===== src/rtl/ch_est_interp.sv =====
// Expands four pilot channel estimates (subcarriers 0/3/6/9) into a 12-subcarrier
// stream using linear interpolation, with extrapolation for subcarriers 10 and 11.
module ch_est_interp #(
    parameter int WIDTH_EST = 17
) (
    input  logic                 clk,
    input  logic                 rst,
    input  logic                 start,
    input  logic [WIDTH_EST-1:0] h0,
    input  logic [WIDTH_EST-1:0] h3,
    input  logic [WIDTH_EST-1:0] h6,
    input  logic [WIDTH_EST-1:0] h9,
    input  logic                 out_ready,
    output logic                 out_valid,
    output logic [WIDTH_EST-1:0] out_data,
    output logic [3:0]           out_idx,
    output logic                 busy,
    output logic                 done
);
    localparam int W = WIDTH_EST;

    localparam logic [0:0] IDLE   = 1'b0;
    localparam logic [0:0] STREAM = 1'b1;

    localparam logic [16:0]          COEF_1_3 = 17'd21845;
    localparam logic [16:0]          COEF_2_3 = 17'd43691;
    localparam logic signed [W+17:0] ROUND    = (W+18)'(32768);
    localparam logic [W-1:0]         SAT_MAX  = {1'b0, {(W-1){1'b1}}};
    localparam logic [W-1:0]         SAT_MIN  = {1'b1, {(W-1){1'b0}}};

    logic [0:0]   state;
    logic [W-1:0] s0, s3, s6, s9;

    logic [3:0]              next_idx;
    logic [W-1:0]            base;
    logic [W-1:0]            hi;
    logic [W-1:0]            lo;
    logic                    pilot;
    logic                    two_thirds;
    logic [W:0]              d;
    logic signed [W+17:0]    d_x;
    logic signed [W+17:0]    c_x;
    logic signed [W+17:0]    prod;
    logic signed [W+1:0]     offset;
    logic [W+1:0]            sum;
    logic [W-1:0]            next_val;

    assign next_idx = out_idx + 4'd1;

    always_comb begin
        base       = s0;
        hi         = s3;
        lo         = s0;
        pilot      = 1'b0;
        two_thirds = 1'b0;
        case (next_idx)
            4'd0:  begin base = s0; pilot = 1'b1; end
            4'd1:  begin base = s0; hi = s3; lo = s0; end
            4'd2:  begin base = s0; hi = s3; lo = s0; two_thirds = 1'b1; end
            4'd3:  begin base = s3; pilot = 1'b1; end
            4'd4:  begin base = s3; hi = s6; lo = s3; end
            4'd5:  begin base = s3; hi = s6; lo = s3; two_thirds = 1'b1; end
            4'd6:  begin base = s6; pilot = 1'b1; end
            4'd7:  begin base = s6; hi = s9; lo = s6; end
            4'd8:  begin base = s6; hi = s9; lo = s6; two_thirds = 1'b1; end
            4'd9:  begin base = s9; pilot = 1'b1; end
            4'd10: begin base = s9; hi = s9; lo = s6; end
            4'd11: begin base = s9; hi = s9; lo = s6; two_thirds = 1'b1; end
            default: begin base = s0; pilot = 1'b1; end
        endcase
    end

    // Pilots take a zero slope so they share the rounding/saturation path.
    always_comb begin
        d        = pilot ? '0 : ({hi[W-1], hi} - {lo[W-1], lo});
        d_x      = {{17{d[W]}}, d};
        c_x      = {{(W+1){1'b0}}, (two_thirds ? COEF_2_3 : COEF_1_3)};
        prod     = d_x * c_x;
        offset   = (W+2)'((prod + ROUND) >>> 16);
        sum      = {{2{base[W-1]}}, base} + offset;
        next_val = sum[W-1:0];
        if (!((sum[W+1:W-1] == 3'b000) || (sum[W+1:W-1] == 3'b111)))
            next_val = sum[W+1] ? SAT_MIN : SAT_MAX;
    end

    always_ff @(posedge clk or negedge rst) begin
        if (!rst) begin
            state     <= IDLE;
            out_valid <= 1'b0;
            out_data  <= '0;
            out_idx   <= '0;
            busy      <= 1'b0;
            done      <= 1'b0;
            s0        <= '0;
            s3        <= '0;
            s6        <= '0;
            s9        <= '0;
        end else begin
            done <= 1'b0;
            case (state)
                IDLE: begin
                    if (start) begin
                        s0        <= h0;
                        s3        <= h3;
                        s6        <= h6;
                        s9        <= h9;
                        out_idx   <= '0;
                        out_data  <= h0;
                        out_valid <= 1'b1;
                        busy      <= 1'b1;
                        state     <= STREAM;
                    end
                end
                default: begin
                    if (out_valid && out_ready) begin
                        if (out_idx == 4'd11) begin
                            out_valid <= 1'b0;
                            busy      <= 1'b0;
                            done      <= 1'b1;
                            state     <= IDLE;
                        end else begin
                            out_idx  <= next_idx;
                            out_data <= next_val;
                        end
                    end
                end
            endcase
        end
    end
endmodule


===== config.mk =====
export PLATFORM = ihp-sg13g2
export DESIGN_NAME = ch_est_interp
export DESIGN_NICKNAME = d
export VERILOG_FILES = /design/src/rtl/ch_est_interp.sv
export SDC_FILE = /design/constraint.sdc
export NUM_CORES = 1
export LEC_CHECK = 0
export BUFFER_PORTS_ARGS = -buffer_cell sg13g2_buf_2
export CORE_MARGIN = 20
export CORE_UTILIZATION = 45
export DETAILED_ROUTE_END_ITERATION = 10
export GPL_ROUTABILITY_DRIVEN = 1
export PLACE_DENSITY = 0.69
export SLEW_MARGIN = 20
export SYNTH_ARGS = -nofsm -noshare
export SYNTH_HDL_FRONTEND = slang
export SYNTH_SLANG_ARGS = --single-unit

===== constraint.sdc =====
create_clock -name clk -period 18.3 [get_ports clk]
set_input_delay 1.83 -clock clk [delete_from_list [all_inputs] [get_ports clk]]
set_output_delay 1.83 -clock clk [all_outputs]
set_load 0.01 [all_outputs]

After elaboration in Yosys (flattened, before gate mapping)
Cells that the tools add are included.
{"block": "classes", "addsub": 4, "n_mul": 1, "div_mod_pow": 0, "n_lt_le_gt_ge": 0, "eq_ne": 16, "shifts": 0, "mux": 27, "n_bitwise": 1, "n_reduce_logical": 14}
{"op": "17-bit two-way mux", "n": 6}
{"op": "17-bit case mux with 2 select lines", "n": 2}
{"op": "17-bit case mux with 3 select lines", "n": 1}
{"op": "35-bit by 17-bit adder with 35-bit output (second input constant)", "n": 1}
{"op": "18-bit by 17-bit multiplier with 35-bit output", "n": 1}
{"op": "4-bit equality test (second input constant)", "n": 5}
{"op": "19-bit adder", "n": 1}
{"op": "18-bit two-way mux", "n": 1}
{"op": "17-bit by 17-bit subtractor with 18-bit output", "n": 1}
{"op": "4-bit by 3-bit equality test with 1-bit output (second input constant)", "n": 4}
{"op": "16-bit two-way mux", "n": 1}
{"op": "4-bit two-way mux", "n": 4}
{"op": "1-bit two-way mux", "n": 12}
{"op": "3-bit OR reduction", "n": 3}
{"op": "4-bit by 2-bit equality test with 1-bit output (second input constant)", "n": 2}
{"op": "4-bit OR reduction", "n": 2}
{"op": "8-bit OR reduction", "n": 1}
{"op": "3-bit AND reduction", "n": 2}
{"op": "4-bit by 1-bit adder with 4-bit output (second input constant)", "n": 1}
{"op": "4-bit by 1-bit equality test with 1-bit output (second input constant)", "n": 1}
{"op": "2-bit by 1-bit inequality test with 1-bit output (second input constant)", "n": 2}
{"op": "3-bit equality test (second input constant)", "n": 1}
{"op": "3-bit zero test", "n": 1}
{"op": "2-bit inequality test (second input constant)", "n": 1}
{"op": "other kinds (6)", "n": 6}
{"block": "totals", "register_bits": 92, "latch_bits": 0, "mem_bits_rw": 0, "romBits": 0, "input_bits": 72, "out_inout_bits": 24, "elab_cells": 72, "memories": 0}

Depth between registers and ports, before layout
Gate-level depths: netlist of run 1.
{"block": "logic_depth", "ltp_word": 15, "depth_mapped": 58, "ltp_nobuf": 39}

Worst setup path before layout of run 1
No wires, ideal clock.
{"block": "synth_timing", "path_kind": "reg-to-reg", "start": "register out_idx[0]", "end": "register out_data[0]", "setup_time_ps": 127, "arrival_time_ps": 6040, "required_time_ps": 18173, "setup_slack_ps": 12133, "path_stages_with_launch": 54, "n_path_buf": 14, "period_less_slack_ps": 6167, "path_cell_list": "dfrbpq_1 -> buf_16 -> buf_16 -> nor2b_2 -> a22oi_1 -> and2_1 -> buf_4 -> a221oi_1 -> buf_2 -> a22oi_1 -> buf_4 -> or2_2 -> buf_8 -> a21o_1 -> buf_4 -> buf_8 -> a221oi_1 -> buf_4 -> [18 not listed] -> o21ai_1 -> a21o_2 -> nand2_2 -> a221oi_1 -> nand3b_1 -> a22oi_1 -> o21ai_1 -> o21ai_1 -> a221oi_1 -> nand2_1 -> a21o_2 -> a221oi_1 -> o21ai_1 -> and4_1 -> buf_4 -> nand2b_2 -> a21o_1 -> a22oi_1"}
{"block": "synth_via", "elab_chain_len": 15, "elab_cells_between_ends": 40, "classes_between": "add/sub (4); mul (1); eq/ne (14); mux (11); reduce/logical (10)"}
{"item": "start, declared", "line_no": "16", "text": "output logic [3:0] out_idx,"}
{"item": "start signal, assigned", "line_no": "122", "text": "out_idx <= next_idx;"}
{"item": "4-bit by 1-bit adder with 4-bit output", "line_no": "48", "text": "assign next_idx = out_idx + 4'd1;"}
{"item": "4-bit equality test / 4-bit by 3-bit equality test with 1-bit output (equally long branches)", "line_no": "56", "text": "case (next_idx)"}
{"item": "4-bit OR reduction (no line) / 2-bit OR reduction (equally long branches)"}
{"item": "17-bit case mux with 2 select lines", "line_no": "56"}
{"item": "17-bit by 17-bit subtractor with 18-bit output", "line_no": "75", "text": "d = pilot ? '0 : ({hi[W-1], hi} - {lo[W-1], lo});"}
{"item": "18-bit two-way mux", "line_no": "75"}
{"item": "18-bit by 17-bit multiplier with 35-bit output", "line_no": "78", "text": "prod = d_x * c_x;"}
{"item": "35-bit by 17-bit adder with 35-bit output", "line_no": "79", "text": "offset = (W+2)'((prod + ROUND) >>> 16);"}
{"item": "19-bit adder", "line_no": "80", "text": "sum = {{2{base[W-1]}}, base} + offset;"}
{"item": "3-bit equality test / 3-bit zero test (equally long branches)", "line_no": "82", "text": "if (!((sum[W+1:W-1] == 3'b000) || (sum[W+1:W-1] == 3'b111)))"}
{"item": "1-bit logical OR", "line_no": "82"}
{"item": "17-bit two-way mux", "line_no": "82"}
{"item": "17-bit two-way mux", "line_no": "116", "text": "if (out_idx == 4'd11) begin"}
{"item": "17-bit two-way mux", "line_no": "115", "text": "if (out_valid && out_ready) begin"}
{"item": "17-bit two-way mux", "line_no": "100", "text": "case (state)"}
{"item": "end signal, assigned", "line_no": "123", "text": "out_data <= next_val;"}
{"item": "end, declared", "line_no": "15", "text": "output logic [WIDTH_EST-1:0] out_data,"}
Parallel ways exist; a longest one is shown, timed or not. The select of a mux whose other input is x is not followed.
A chain may end at the register's enable or synchronous reset.

Worst setup path in the final report of run 1
{"block": "layout_timing", "start": "register out_idx[3]", "end": "register out_data[7]"}
Same word-level chain as after synthesis.

==> run_summary.xml, run 1 <==
<?xml version="1.0" encoding="UTF-8"?>
<metrics>
  <group name="floorplanning">
    <metric name="dieArea" unit="mm2">0.1127</metric>
    <metric name="taps" unit="">0</metric>
    <metric name="floorplan.rows" unit="">77</metric>
    <metric name="floorplan.io_pins" unit="">96</metric>
    <metric name="initial_utilization" unit="%">45.81</metric>
    <metric name="core_area" unit="mm2">0.08592</metric>
    <metric name="die-height" unit="um">335.8</metric>
    <metric name="chipWidth" unit="um">335.8</metric>
  </group>
  <group name="timing">
    <metric name="final_slew_viol_count" unit="">0</metric>
    <metric name="tightestPinTransition" unit="ns">0.7936</metric>
    <metric name="post-route-min-period" unit="ns">8.695</metric>
    <metric name="finalSetupTns" unit="ns">0</metric>
    <metric name="fin_crit_sh" unit="%">47.51</metric>
    <metric name="finalSetupViolations" unit="">0</metric>
    <metric name="hold_viol_final" unit="">0</metric>
    <metric name="setup_repair_after_global_routing_missed_its_margin" unit="">no</metric>
    <metric name="clock_skew" unit="ns">0.009221</metric>
    <metric name="drv_fanout" unit="">1</metric>
    <metric name="fmaxAchievable" unit="GHz">0.1150</metric>
    <metric name="worst_rel_slew_slack" unit="%">68.35</metric>
  </group>
  <group name="layout">
    <metric name="area.growth.synth_to_final" unit="%">-4.245</metric>
    <metric name="post_route_cells_drive_above_1_share" unit="%">4.738</metric>
    <metric name="finalNonFillerCells" unit="">3356</metric>
    <metric name="num_antenna_cells" unit="">0</metric>
    <metric name="nets" unit="">3426</metric>
  </group>
  <group name="setup_path">
    <metric name="cp-start-kind" unit="">flop</metric>
    <metric name="worst_r2r_endpoint" unit="">out_data[7]$_DFFE_PN0P_</metric>
    <metric name="count_of_buffer_and_inverter_cells_on_the_critical_path" unit="">7</metric>
    <metric name="critPathTopFamily" unit="">compound AO/OA/AOI/OAI gates</metric>
    <metric name="r2r_slack" unit="ns">9.61</metric>
    <metric name="crit_start" unit="">out_idx[3]$_DFFE_PN0P_</metric>
    <metric name="setup.worst_path.class" unit="">flop to flop</metric>
    <metric name="worst_path_max_delay_cell" unit="">a221oi_1</metric>
    <metric name="worstPathArrival" unit="ns">8.78</metric>
    <metric name="worst-endpoint-required" unit="ns">18.38</metric>
    <metric name="reg2regPathDepth" unit="">45</metric>
    <metric name="endpoint_kind" unit="">flop</metric>
    <metric name="worstReg2RegStart" unit="">out_idx[3]$_DFFE_PN0P_</metric>
    <metric name="critical_path.max_fanout" unit="">8</metric>
    <metric name="slowest_delay" unit="ns">0.48</metric>
  </group>
  <group name="synth">
    <metric name="ys_seq_elements" unit="">92</metric>
    <metric name="netlist-cell-type-count" unit="">45</metric>
    <metric name="netlist.area_leader.share" unit="%">11.45</metric>
    <metric name="synthesis.yosys.warnings" unit="">1</metric>
    <metric name="synth_nets" unit="">3569</metric>
    <metric name="netlist_area" unit="mm2">0.03936</metric>
    <metric name="top_reg_cell_synth" unit="">dfrbpq_1</metric>
    <metric name="ys_seq_area_share" unit="%">11.45</metric>
    <metric name="synth_largest_area_cell" unit="">dfrbpq_1</metric>
    <metric name="avgSynthCellArea" unit="um2">11.26</metric>
    <metric name="yosys-top-cells-area" unit="">dfrbpq_1 (11%), xnor2_1 (9.7%), o21ai_1 (7.8%)</metric>
    <metric name="post_synth_inst_count" unit="">3497</metric>
  </group>
  <group name="run_status">
    <metric name="run_status" unit="">finished with violations</metric>
    <metric name="violated_checks" unit="">max-fanout violations</metric>
  </group>
  <group name="clock_tree">
    <metric name="cts_hold_repair.buffers" unit="">0</metric>
    <metric name="worst_skew_pair.late_latency" unit="ns">0.22</metric>
    <metric name="h-tree-depth" unit="">4</metric>
    <metric name="post_cts.resized_instances" unit="">0</metric>
    <metric name="cts_buffers" unit="">17</metric>
    <metric name="clk_path_buf_depth" unit="">2</metric>
    <metric name="buffers_inserted_during_post_cts_setup_optimization" unit="">0</metric>
    <metric name="clkSinkCount" unit="">92</metric>
    <metric name="tritoncts" unit="">built</metric>
    <metric name="cts.root.buffer_cell" unit="">buf_16</metric>
    <metric name="clkSlewWorstSetupHoldPaths" unit="ns">0.03</metric>
  </group>
  <group name="placed_design">
    <metric name="detailedPlacementHpwl" unit="um">83480</metric>
    <metric name="placement.io_buffers" unit="">95</metric>
    <metric name="dp.cells" unit="">3335</metric>
    <metric name="routabilityCongestion" unit="">0.5781</metric>
  </group>
  <group name="worst_hold_path">
    <metric name="hold-path-cell-count" unit="">2</metric>
    <metric name="hp-class" unit="">flop to flop</metric>
    <metric name="min_from" unit="">out_data[13]$_DFFE_PN0P_</metric>
    <metric name="whs_endpoint" unit="">out_data[13]$_DFFE_PN0P_</metric>
  </group>
  <group name="global_routing">
    <metric name="grt_remaining_overflow" unit="">0</metric>
    <metric name="wire_length_of_the_first_global_routing_pass" unit="um">151500</metric>
    <metric name="grt_use_total" unit="%">11.21</metric>
    <metric name="initial_antenna_violation_count" unit="">0</metric>
    <metric name="grt_pass1_vias" unit="">22680</metric>
    <metric name="grt_start_max_net_pins" unit="">17</metric>
  </group>
  <group name="drt">
    <metric name="post_drt_wl_per_cell" unit="um">29.62</metric>
    <metric name="num_vias" unit="">24530</metric>
    <metric name="postRouteAntennaNets" unit="">0</metric>
    <metric name="drt-initial-drc-count" unit="">2006</metric>
    <metric name="routed_wirelength" unit="um">99390</metric>
    <metric name="detail_route.first_pass.iterations" unit="">5</metric>
    <metric name="remaining_drc_errors" unit="">0</metric>
    <metric name="drt-vias-per-instance" unit="">7.310</metric>
  </group>
  <group name="job">
    <metric name="drv_cap" unit="">0</metric>
  </group>
</metrics>
[worst register-to-register path, delay by kind of cell, from the launching register on]
kind	cells	stage delay, ns
xor+xnor	3	0.71
buf+inv	7	1.32
flops	1	0.23
simple gates	11	1.84
compound gates	24	4.47
[layer usage]
metal	global-route usage, %	wire length (um)
Metal5	0	203
Metal4	0.6417	9143
Metal3	17.83	44370
Metal2	27.40	45680
[layout make-up]
cell class                 instances  area, um2
clock inverter                     4      21.77
sequential                        92       4507
multi-input combinational       2809      29280
timing repair buffer             311       2429
fill                            5583      48230
clock buffer                      17      771.1
inverter                         123      680.4
[registers in the layout, indices dropped and copies added (netlist names)]
signal,flops
busy,1
done,1
out_data,17
out_idx,4
s0,17
s3,17
s6,17
s9,17
state,1
[layout by cell type, fill, tap and decap left out, types with 115 or more instances in the layout]
master,n
a21oi_1,256
a221oi_1,140
a22oi_1,115
buf_1,216
inv_1,123
nand2_1,357
nand3_1,133
nor2_1,327
o21ai_1,340
xnor2_1,263
[per-stage QoR]
step / instance area [um2] / util (%) / worst slack (ns) / hold slack (ns)
3_3_place_gp: 36900 / 42.95 / 9.976 / 0.2934
6_report: 37690 / 43.87 / 9.605 / 0.3055
4_1_cts: 37690 / 43.87 / 9.828 / 0.3046
3_5_place_dp: 36900 / 42.95 / 9.859 / 0.2933
5_1_grt: 37690 / 43.87 / 8.954 / 0.3198
2_1_floorplan: 39360 / - / 12.13 / 0.2966
[Yosys cell counts, types with 28 or more instances]
library cell  number
a21o_1           102
a21oi_1          256
a221oi_1         140
a22oi_1          115
and2_1            81
and3_1            28
buf_1            260
buf_2             99
buf_4             75
buf_8             33
dfrbpq_1          92
inv_1            119
mux2_1            95
nand2_1          357
nand2b_1          72
nand3_1          133
nand4_1           62
nor2_1           327
nor2b_1           52
nor3_1            68
nor4_1            33
o21ai_1          340
or2_1             59
or3_1             29
xnor2_1          263
xor2_1            96
[logic make-up (layout without fill, tap and decap cells)]
kind of cell / after synthesis / in the layout / share of synthesized area, %
AOI/OAI and AO/OA: 960 / 960 / 25.62
xor gates and xnor gates: 359 / 359 / 13.24
buffers and inverters: 596 / 455 / 14.16
DFF: 92 / 92 / 11.45
muxes: 98 / 98 / 4.578
and+or+nand+nor: 1392 / 1392 / 30.95
[worst max-delay path by stage]
stage / cells after the start / end
2_1_floorplan: 53 / out_data[0]$_DFFE_PN0P_
3_3_place_gp: 43 / out_data[9]$_DFFE_PN0P_
3_5_place_dp: 45 / out_data[7]$_DFFE_PN0P_
4_1_cts: 44 / out_data[7]$_DFFE_PN0P_
5_1_grt: 47 / out_data[7]$_DFFE_PN0P_
6_report: 45 / out_data[7]$_DFFE_PN0P_
Power of run 1 is not shown: default switching activity piles up to over one toggle a cycle in this logic, so the estimate is an artifact.
==> inputs of run 2 (changes only) <==
==> constraint.sdc (replaced) <==
create_clock -name clk -period 9 [get_ports clk]
set_input_delay 0.9 -clock clk [delete_from_list [all_inputs] [get_ports clk]]
set_output_delay 0.9 -clock clk [all_outputs]
set_load 0.01 [all_outputs]
==> run_summary.xml, run 2 (synthesis results as in run 1) <==
<?xml version="1.0" encoding="UTF-8"?>
<metrics>
  <group name="drt">
    <metric name="drt-initial-drc-count" unit="">2466</metric>
    <metric name="postRouteAntennaNets" unit="">0</metric>
    <metric name="remaining_drc_errors" unit="">0</metric>
    <metric name="post_drt_wl_per_cell" unit="um">29.69</metric>
    <metric name="wl_metal3" unit="um">44520</metric>
    <metric name="detail_route.first_pass.iterations" unit="">5</metric>
    <metric name="routedLengthmetal2" unit="um">44880</metric>
    <metric name="drt-vias-per-instance" unit="">7.289</metric>
    <metric name="detailroute.wirelength.metal4" unit="um">10380</metric>
    <metric name="uppermost_metal_layer_occupied_by_signal_nets" unit="">Metal5</metric>
    <metric name="routed_wirelength" unit="um">100200</metric>
    <metric name="num_vias" unit="">24610</metric>
  </group>
  <group name="placed_design">
    <metric name="detailedPlacementHpwl" unit="um">83870</metric>
    <metric name="routabilityCongestion" unit="">0.5749</metric>
    <metric name="pre_cts_ws" unit="ns">0.6467</metric>
    <metric name="placement.io_buffers" unit="">95</metric>
  </group>
  <group name="clock_tree">
    <metric name="cts_hold_repair.buffers" unit="">0</metric>
    <metric name="h-tree-depth" unit="">4</metric>
    <metric name="worst_skew_pair.late_latency" unit="ns">0.22</metric>
    <metric name="clk_path_buf_depth" unit="">2</metric>
    <metric name="clkSinkCount" unit="">92</metric>
    <metric name="cts_buffers" unit="">17</metric>
    <metric name="clkSlewWorstSetupHoldPaths" unit="ns">0.03</metric>
    <metric name="tritoncts" unit="">built</metric>
    <metric name="cts.root.buffer_cell" unit="">buf_16</metric>
  </group>
  <group name="floorplanning">
    <metric name="dieArea" unit="mm2">0.1127</metric>
    <metric name="floorplan.io_pins" unit="">96</metric>
    <metric name="chipWidth" unit="um">335.8</metric>
    <metric name="initial_utilization" unit="%">45.81</metric>
    <metric name="taps" unit="">0</metric>
    <metric name="die-height" unit="um">335.8</metric>
    <metric name="core_area" unit="mm2">0.08592</metric>
    <metric name="floorplan.rows" unit="">77</metric>
  </group>
  <group name="timing">
    <metric name="post-route-min-period" unit="ns">8.345</metric>
    <metric name="tightestPinTransition" unit="ns">0.6643</metric>
    <metric name="worst_slack" unit="ns">0.6548</metric>
    <metric name="fin_crit_sh" unit="%">92.72</metric>
    <metric name="final_slew_viol_count" unit="">0</metric>
    <metric name="finalSetupTns" unit="ns">0</metric>
    <metric name="worst_rel_slew_slack" unit="%">73.51</metric>
    <metric name="finalSetupViolations" unit="">0</metric>
    <metric name="setup_repair_after_global_routing_missed_its_margin" unit="">no</metric>
    <metric name="drv_fanout" unit="">1</metric>
    <metric name="hold_viol_final" unit="">0</metric>
    <metric name="fmaxAchievable" unit="GHz">0.1198</metric>
    <metric name="clock_skew" unit="ns">0.01040</metric>
  </group>
  <group name="setup_path">
    <metric name="slowest_delay" unit="ns">0.51</metric>
    <metric name="worstPathArrival" unit="ns">8.43</metric>
    <metric name="setup.worst_path.class" unit="">flop to flop</metric>
    <metric name="cell_seen_most_often_among_critical_path_stages" unit="">o21ai_1</metric>
    <metric name="cp-start-kind" unit="">flop</metric>
    <metric name="crit_start" unit="">out_idx[2]$_DFFE_PN0P_</metric>
    <metric name="endpoint_kind" unit="">flop</metric>
    <metric name="worstReg2RegStart" unit="">out_idx[2]$_DFFE_PN0P_</metric>
    <metric name="critical_path.max_fanout" unit="">8</metric>
    <metric name="count_of_buffer_and_inverter_cells_on_the_critical_path" unit="">6</metric>
    <metric name="worst-endpoint-required" unit="ns">9.08</metric>
    <metric name="worst_path_max_delay_cell" unit="">o21ai_1</metric>
    <metric name="critPathTopFamily" unit="">compound AO/OA/AOI/OAI gates</metric>
  </group>
  <group name="job">
    <metric name="drv_cap" unit="">0</metric>
  </group>
  <group name="layout">
    <metric name="most_common_cell_after_layout_fill_and_taps_aside" unit="">nand2_1</metric>
    <metric name="num_antenna_cells" unit="">0</metric>
    <metric name="mostFrequentLayoutCells" unit="">nand2_1 (357), o21ai_1 (340), nor2_1 (327)</metric>
    <metric name="area.growth.synth_to_final" unit="%">-3.757</metric>
    <metric name="n_fill_cell" unit="">5552</metric>
    <metric name="nets" unit="">3446</metric>
    <metric name="post_route_cells_drive_above_1_share" unit="%">4.947</metric>
  </group>
  <group name="run_status">
    <metric name="run_status" unit="">finished with violations</metric>
    <metric name="violated_checks" unit="">max-fanout violations</metric>
  </group>
  <group name="global_routing">
    <metric name="grt_start_max_net_pins" unit="">17</metric>
    <metric name="grt_use_total" unit="%">11.23</metric>
    <metric name="initial_antenna_violation_count" unit="">0</metric>
    <metric name="grt_remaining_overflow" unit="">0</metric>
    <metric name="grt_pass1_vias" unit="">22570</metric>
    <metric name="wire_length_of_the_first_global_routing_pass" unit="um">151500</metric>
  </group>
  <group name="worst_hold_path">
    <metric name="hp-class" unit="">flop to flop</metric>
    <metric name="min_from" unit="">out_data[9]$_DFFE_PN0P_</metric>
  </group>
</metrics>
[run 2: cell types whose count changed in the layout (fill, tap and decap cells not counted)]
cell     delta
buf_4       +1
buf_8       +1
a21oi_1     -1
a21oi_2     +1
buf_1      +14
buf_2       +4
nor4_2      +1
nor4_1      -1
[run 2: final cells by class]
cell class / instances / area [um2] / share of cell area, %
Timing Repair Buffer: 331 / 2605 / 6.877
Inverter: 123 / 680.4 / 1.796
Clock inverter: 4 / 21.77 / 0.05747
Sequential cell: 92 / 4507 / 11.90
Clock buffer: 17 / 771.1 / 2.035
Multi-Input combinational cell: 2809 / 29300 / 77.34
[run 2: worst min-delay path, delay by kind of cell (launching register included)]
family             cells  cell delay [ns]
DFF                    1             0.18
AOI/OAI and AO/OA      1             0.05
and+or+nand+nor        1             0.04
[run 2: final timing paths]
check	end	slack, ns	depth (start not counted)
min	out_data[9]$_DFFE_PN0P_	0.30	2
min reg2reg	out_data[9]$_DFFE_PN0P_	0.30	2
max reg2reg	out_data[9]$_DFFE_PN0P_	0.65	43
max in group asynchronous	s9[12]$_DFFE_PN0P_	7.24	4
min in group asynchronous	out_idx[3]$_DFFE_PN0P_	0.96	1
max	out_data[9]$_DFFE_PN0P_	0.65	43
[run 2: through the flow]
step                      instances  area (um2)  hold slack, ns  utilization (%)
after floorplan                3497       39360          0.2966                -
after global placement         3344       36970          0.2926            43.03
after detailed placement       3344       36970          0.2943            43.03
after CTS                      3365       37760          0.3036            43.95
after global routing           3376       37880          0.3193            44.09
final                          3376       37880          0.3027            44.09
[run 2: repair_timing]
item / in CTS / in global routing
setup buffers: 0 / 11
resized for setup: 0 / 2
setup endpoints to repair: 0 / 10
[run 2: layer usage]
metal	vias to the layer above	global-route usage, %
Metal1	11810	-
Metal2	11380	26.86
Metal5	-	0.006066
Metal3	1353	17.87
Metal4	74	1.204
Power of run 2 is left out for the same reason.
==> inputs of run 3 (changes only) <==
--- a/config.mk
+++ b/config.mk
@@ -7,10 +7,10 @@
 export LEC_CHECK = 0
 export BUFFER_PORTS_ARGS = -buffer_cell sg13g2_buf_2
 export CORE_MARGIN = 20
-export CORE_UTILIZATION = 45
+export CORE_UTILIZATION = 25
 export DETAILED_ROUTE_END_ITERATION = 10
 export GPL_ROUTABILITY_DRIVEN = 1
-export PLACE_DENSITY = 0.69
+export PLACE_DENSITY = 0.47
 export SLEW_MARGIN = 20
 export SYNTH_ARGS = -nofsm -noshare
 export SYNTH_HDL_FRONTEND = slang
==> run_summary.xml, run 3 (synthesis results as in run 1) <==
<?xml version="1.0" encoding="UTF-8"?>
<metrics>
  <group name="run_status">
    <metric name="run_status" unit="">finished with violations</metric>
    <metric name="violated_checks" unit="">max-fanout violations</metric>
  </group>
  <group name="floorplanning">
    <metric name="chipWidth" unit="um">436.8</metric>
    <metric name="taps" unit="">0</metric>
    <metric name="initial_utilization" unit="%">25.25</metric>
    <metric name="core_area" unit="mm2">0.1559</metric>
    <metric name="die-height" unit="um">436.8</metric>
    <metric name="dieArea" unit="mm2">0.1908</metric>
    <metric name="floorplan.io_pins" unit="">96</metric>
    <metric name="floorplan.rows" unit="">104</metric>
  </group>
  <group name="timing">
    <metric name="finalSetupViolations" unit="">0</metric>
    <metric name="fmaxAchievable" unit="GHz">0.1213</metric>
    <metric name="worst_slack" unit="ns">0.7588</metric>
    <metric name="post-route-min-period" unit="ns">8.241</metric>
    <metric name="drv_fanout" unit="">1</metric>
    <metric name="tightestPinTransition" unit="ns">0.8822</metric>
    <metric name="finalSetupTns" unit="ns">0</metric>
    <metric name="hold_viol_final" unit="">0</metric>
    <metric name="fin_crit_sh" unit="%">91.57</metric>
    <metric name="final_slew_viol_count" unit="">0</metric>
    <metric name="worst_rel_slew_slack" unit="%">64.81</metric>
    <metric name="clock_skew" unit="ns">0.01682</metric>
  </group>
  <group name="placed_design">
    <metric name="routabilityCongestion" unit="">0.5251</metric>
    <metric name="detailedPlacementHpwl" unit="um">98570</metric>
    <metric name="pre_cts_ws" unit="ns">0.3146</metric>
    <metric name="placement.io_buffers" unit="">95</metric>
    <metric name="dp.cells" unit="">3357</metric>
  </group>
  <group name="setup_path">
    <metric name="cell_seen_most_often_among_critical_path_stages" unit="">buf_1</metric>
    <metric name="worst_path_max_delay_cell" unit="">xnor2_1</metric>
    <metric name="critical_path.max_fanout" unit="">8</metric>
    <metric name="worst-endpoint-required" unit="ns">9.09</metric>
    <metric name="worstPathArrival" unit="ns">8.33</metric>
    <metric name="endpoint_kind" unit="">flop</metric>
    <metric name="slowest_delay" unit="ns">0.40</metric>
    <metric name="setup.worst_path.class" unit="">flop to flop</metric>
    <metric name="cp-start-kind" unit="">flop</metric>
  </group>
  <group name="layout">
    <metric name="mostFrequentLayoutCells" unit="">nand2_1 (357), o21ai_1 (340), nor2_1 (323)</metric>
    <metric name="finalNonFillerCells" unit="">3440</metric>
    <metric name="seqCellArea" unit="mm2">0.004507</metric>
    <metric name="post_route_cells_drive_above_1_share" unit="%">5.581</metric>
    <metric name="num_antenna_cells" unit="">0</metric>
    <metric name="n_fill_cell" unit="">11290</metric>
    <metric name="area_taken_by_multi_input_logic_gates" unit="mm2">0.02931</metric>
    <metric name="area.growth.synth_to_final" unit="%">-2.457</metric>
    <metric name="nets" unit="">3510</metric>
    <metric name="most_common_cell_after_layout_fill_and_taps_aside" unit="">nand2_1</metric>
    <metric name="final_core_util" unit="%">24.63</metric>
  </group>
  <group name="drt">
    <metric name="drt-vias-per-instance" unit="">7.081</metric>
    <metric name="remaining_drc_errors" unit="">0</metric>
    <metric name="drt-initial-drc-count" unit="">1756</metric>
    <metric name="postRouteAntennaNets" unit="">0</metric>
    <metric name="detail_route.first_pass.iterations" unit="">5</metric>
    <metric name="post_drt_wl_per_cell" unit="um">33.83</metric>
    <metric name="num_vias" unit="">24360</metric>
    <metric name="routed_wirelength" unit="um">116400</metric>
  </group>
  <group name="clock_tree">
    <metric name="cts_buffers" unit="">17</metric>
    <metric name="h-tree-depth" unit="">4</metric>
    <metric name="clkSlewWorstSetupHoldPaths" unit="ns">0.03</metric>
    <metric name="clk_path_buf_depth" unit="">2</metric>
    <metric name="worst_skew_pair.late_latency" unit="ns">0.22</metric>
    <metric name="tritoncts" unit="">built</metric>
    <metric name="clkSinkCount" unit="">92</metric>
    <metric name="cts.root.buffer_cell" unit="">buf_16</metric>
  </group>
  <group name="worst_hold_path">
    <metric name="hp-class" unit="">flop to flop</metric>
  </group>
  <group name="global_routing">
    <metric name="grt_use_total" unit="%">7.674</metric>
    <metric name="wire_length_of_the_first_global_routing_pass" unit="um">170600</metric>
    <metric name="grt_pass1_vias" unit="">23510</metric>
    <metric name="initial_antenna_violation_count" unit="">1</metric>
    <metric name="grt_remaining_overflow" unit="">0</metric>
    <metric name="grt_start_max_net_pins" unit="">17</metric>
  </group>
  <group name="job">
    <metric name="drv_cap" unit="">0</metric>
  </group>
</metrics>
run 3: repair_timing:
action	in CTS	in global routing
setup buffers	0	62
hold buffers	0	0
gates resized for setup	0	6
endpoints found under the setup margin	0	17
run 3: area by class of cell:
class	count	area share (%)
Timing Repair Buffer	395	8.095
Inverter	123	1.772
Sequential cell	92	11.74
Clock buffer	17	2.008
Multi-Input combinational cell	2809	76.33
Clock inverter	4	0.05671
run 3: critical path, delay by kind of cell (launching register included):
family	cells	cell delay (ns)
AO/OA/AOI/OAI	16	2.60
buffers and inverters	11	1.75
AND/OR/NAND/NOR	12	1.66
XOR/XNOR	7	1.58
multiplexers	1	0.27
flip-flops	1	0.25
run 3: worst paths after layout:
path,startpoint,end,slack [ns],depth (start not counted)
setup reg to reg,out_idx[3]$_DFFE_PN0P_,out_data[8]$_DFFE_PN0P_,0.76,47
setup / recovery,out_idx[3]$_DFFE_PN0P_,out_data[8]$_DFFE_PN0P_,0.76,47
hold reg to reg,out_data[2]$_DFFE_PN0P_,out_data[2]$_DFFE_PN0P_,0.30,2
max in group asynchronous,rst,s6[2]$_DFFE_PN0P_,7.16,5
min in group asynchronous,rst,out_data[9]$_DFFE_PN0P_,0.92,1
hold / removal,out_data[2]$_DFFE_PN0P_,out_data[2]$_DFFE_PN0P_,0.30,2
run 3: per-stage QoR:
stage | hold WS [ns] | cell area (um2)
final | 0.3010 | 38400
after global routing | 0.3192 | 38400
after CTS | 0.2979 | 37860
after detailed placement | 0.2899 | 37070
after global placement | 0.2908 | 37070
after floorplan | 0.2966 | 39360
run 3: routing by layer:
| layer | global-route usage [%] | vias up | wire length, um |
|---|---|---|---|
| Metal5 | 0 | - | 43 |
| Metal4 | 0.1710 | 12 | 5665 |
| Metal3 | 12.80 | 801 | 53910 |
| Metal2 | 18.23 | 11600 | 56760 |
| Metal1 | - | 11950 | - |
Power of run 3 is left out for the same reason.
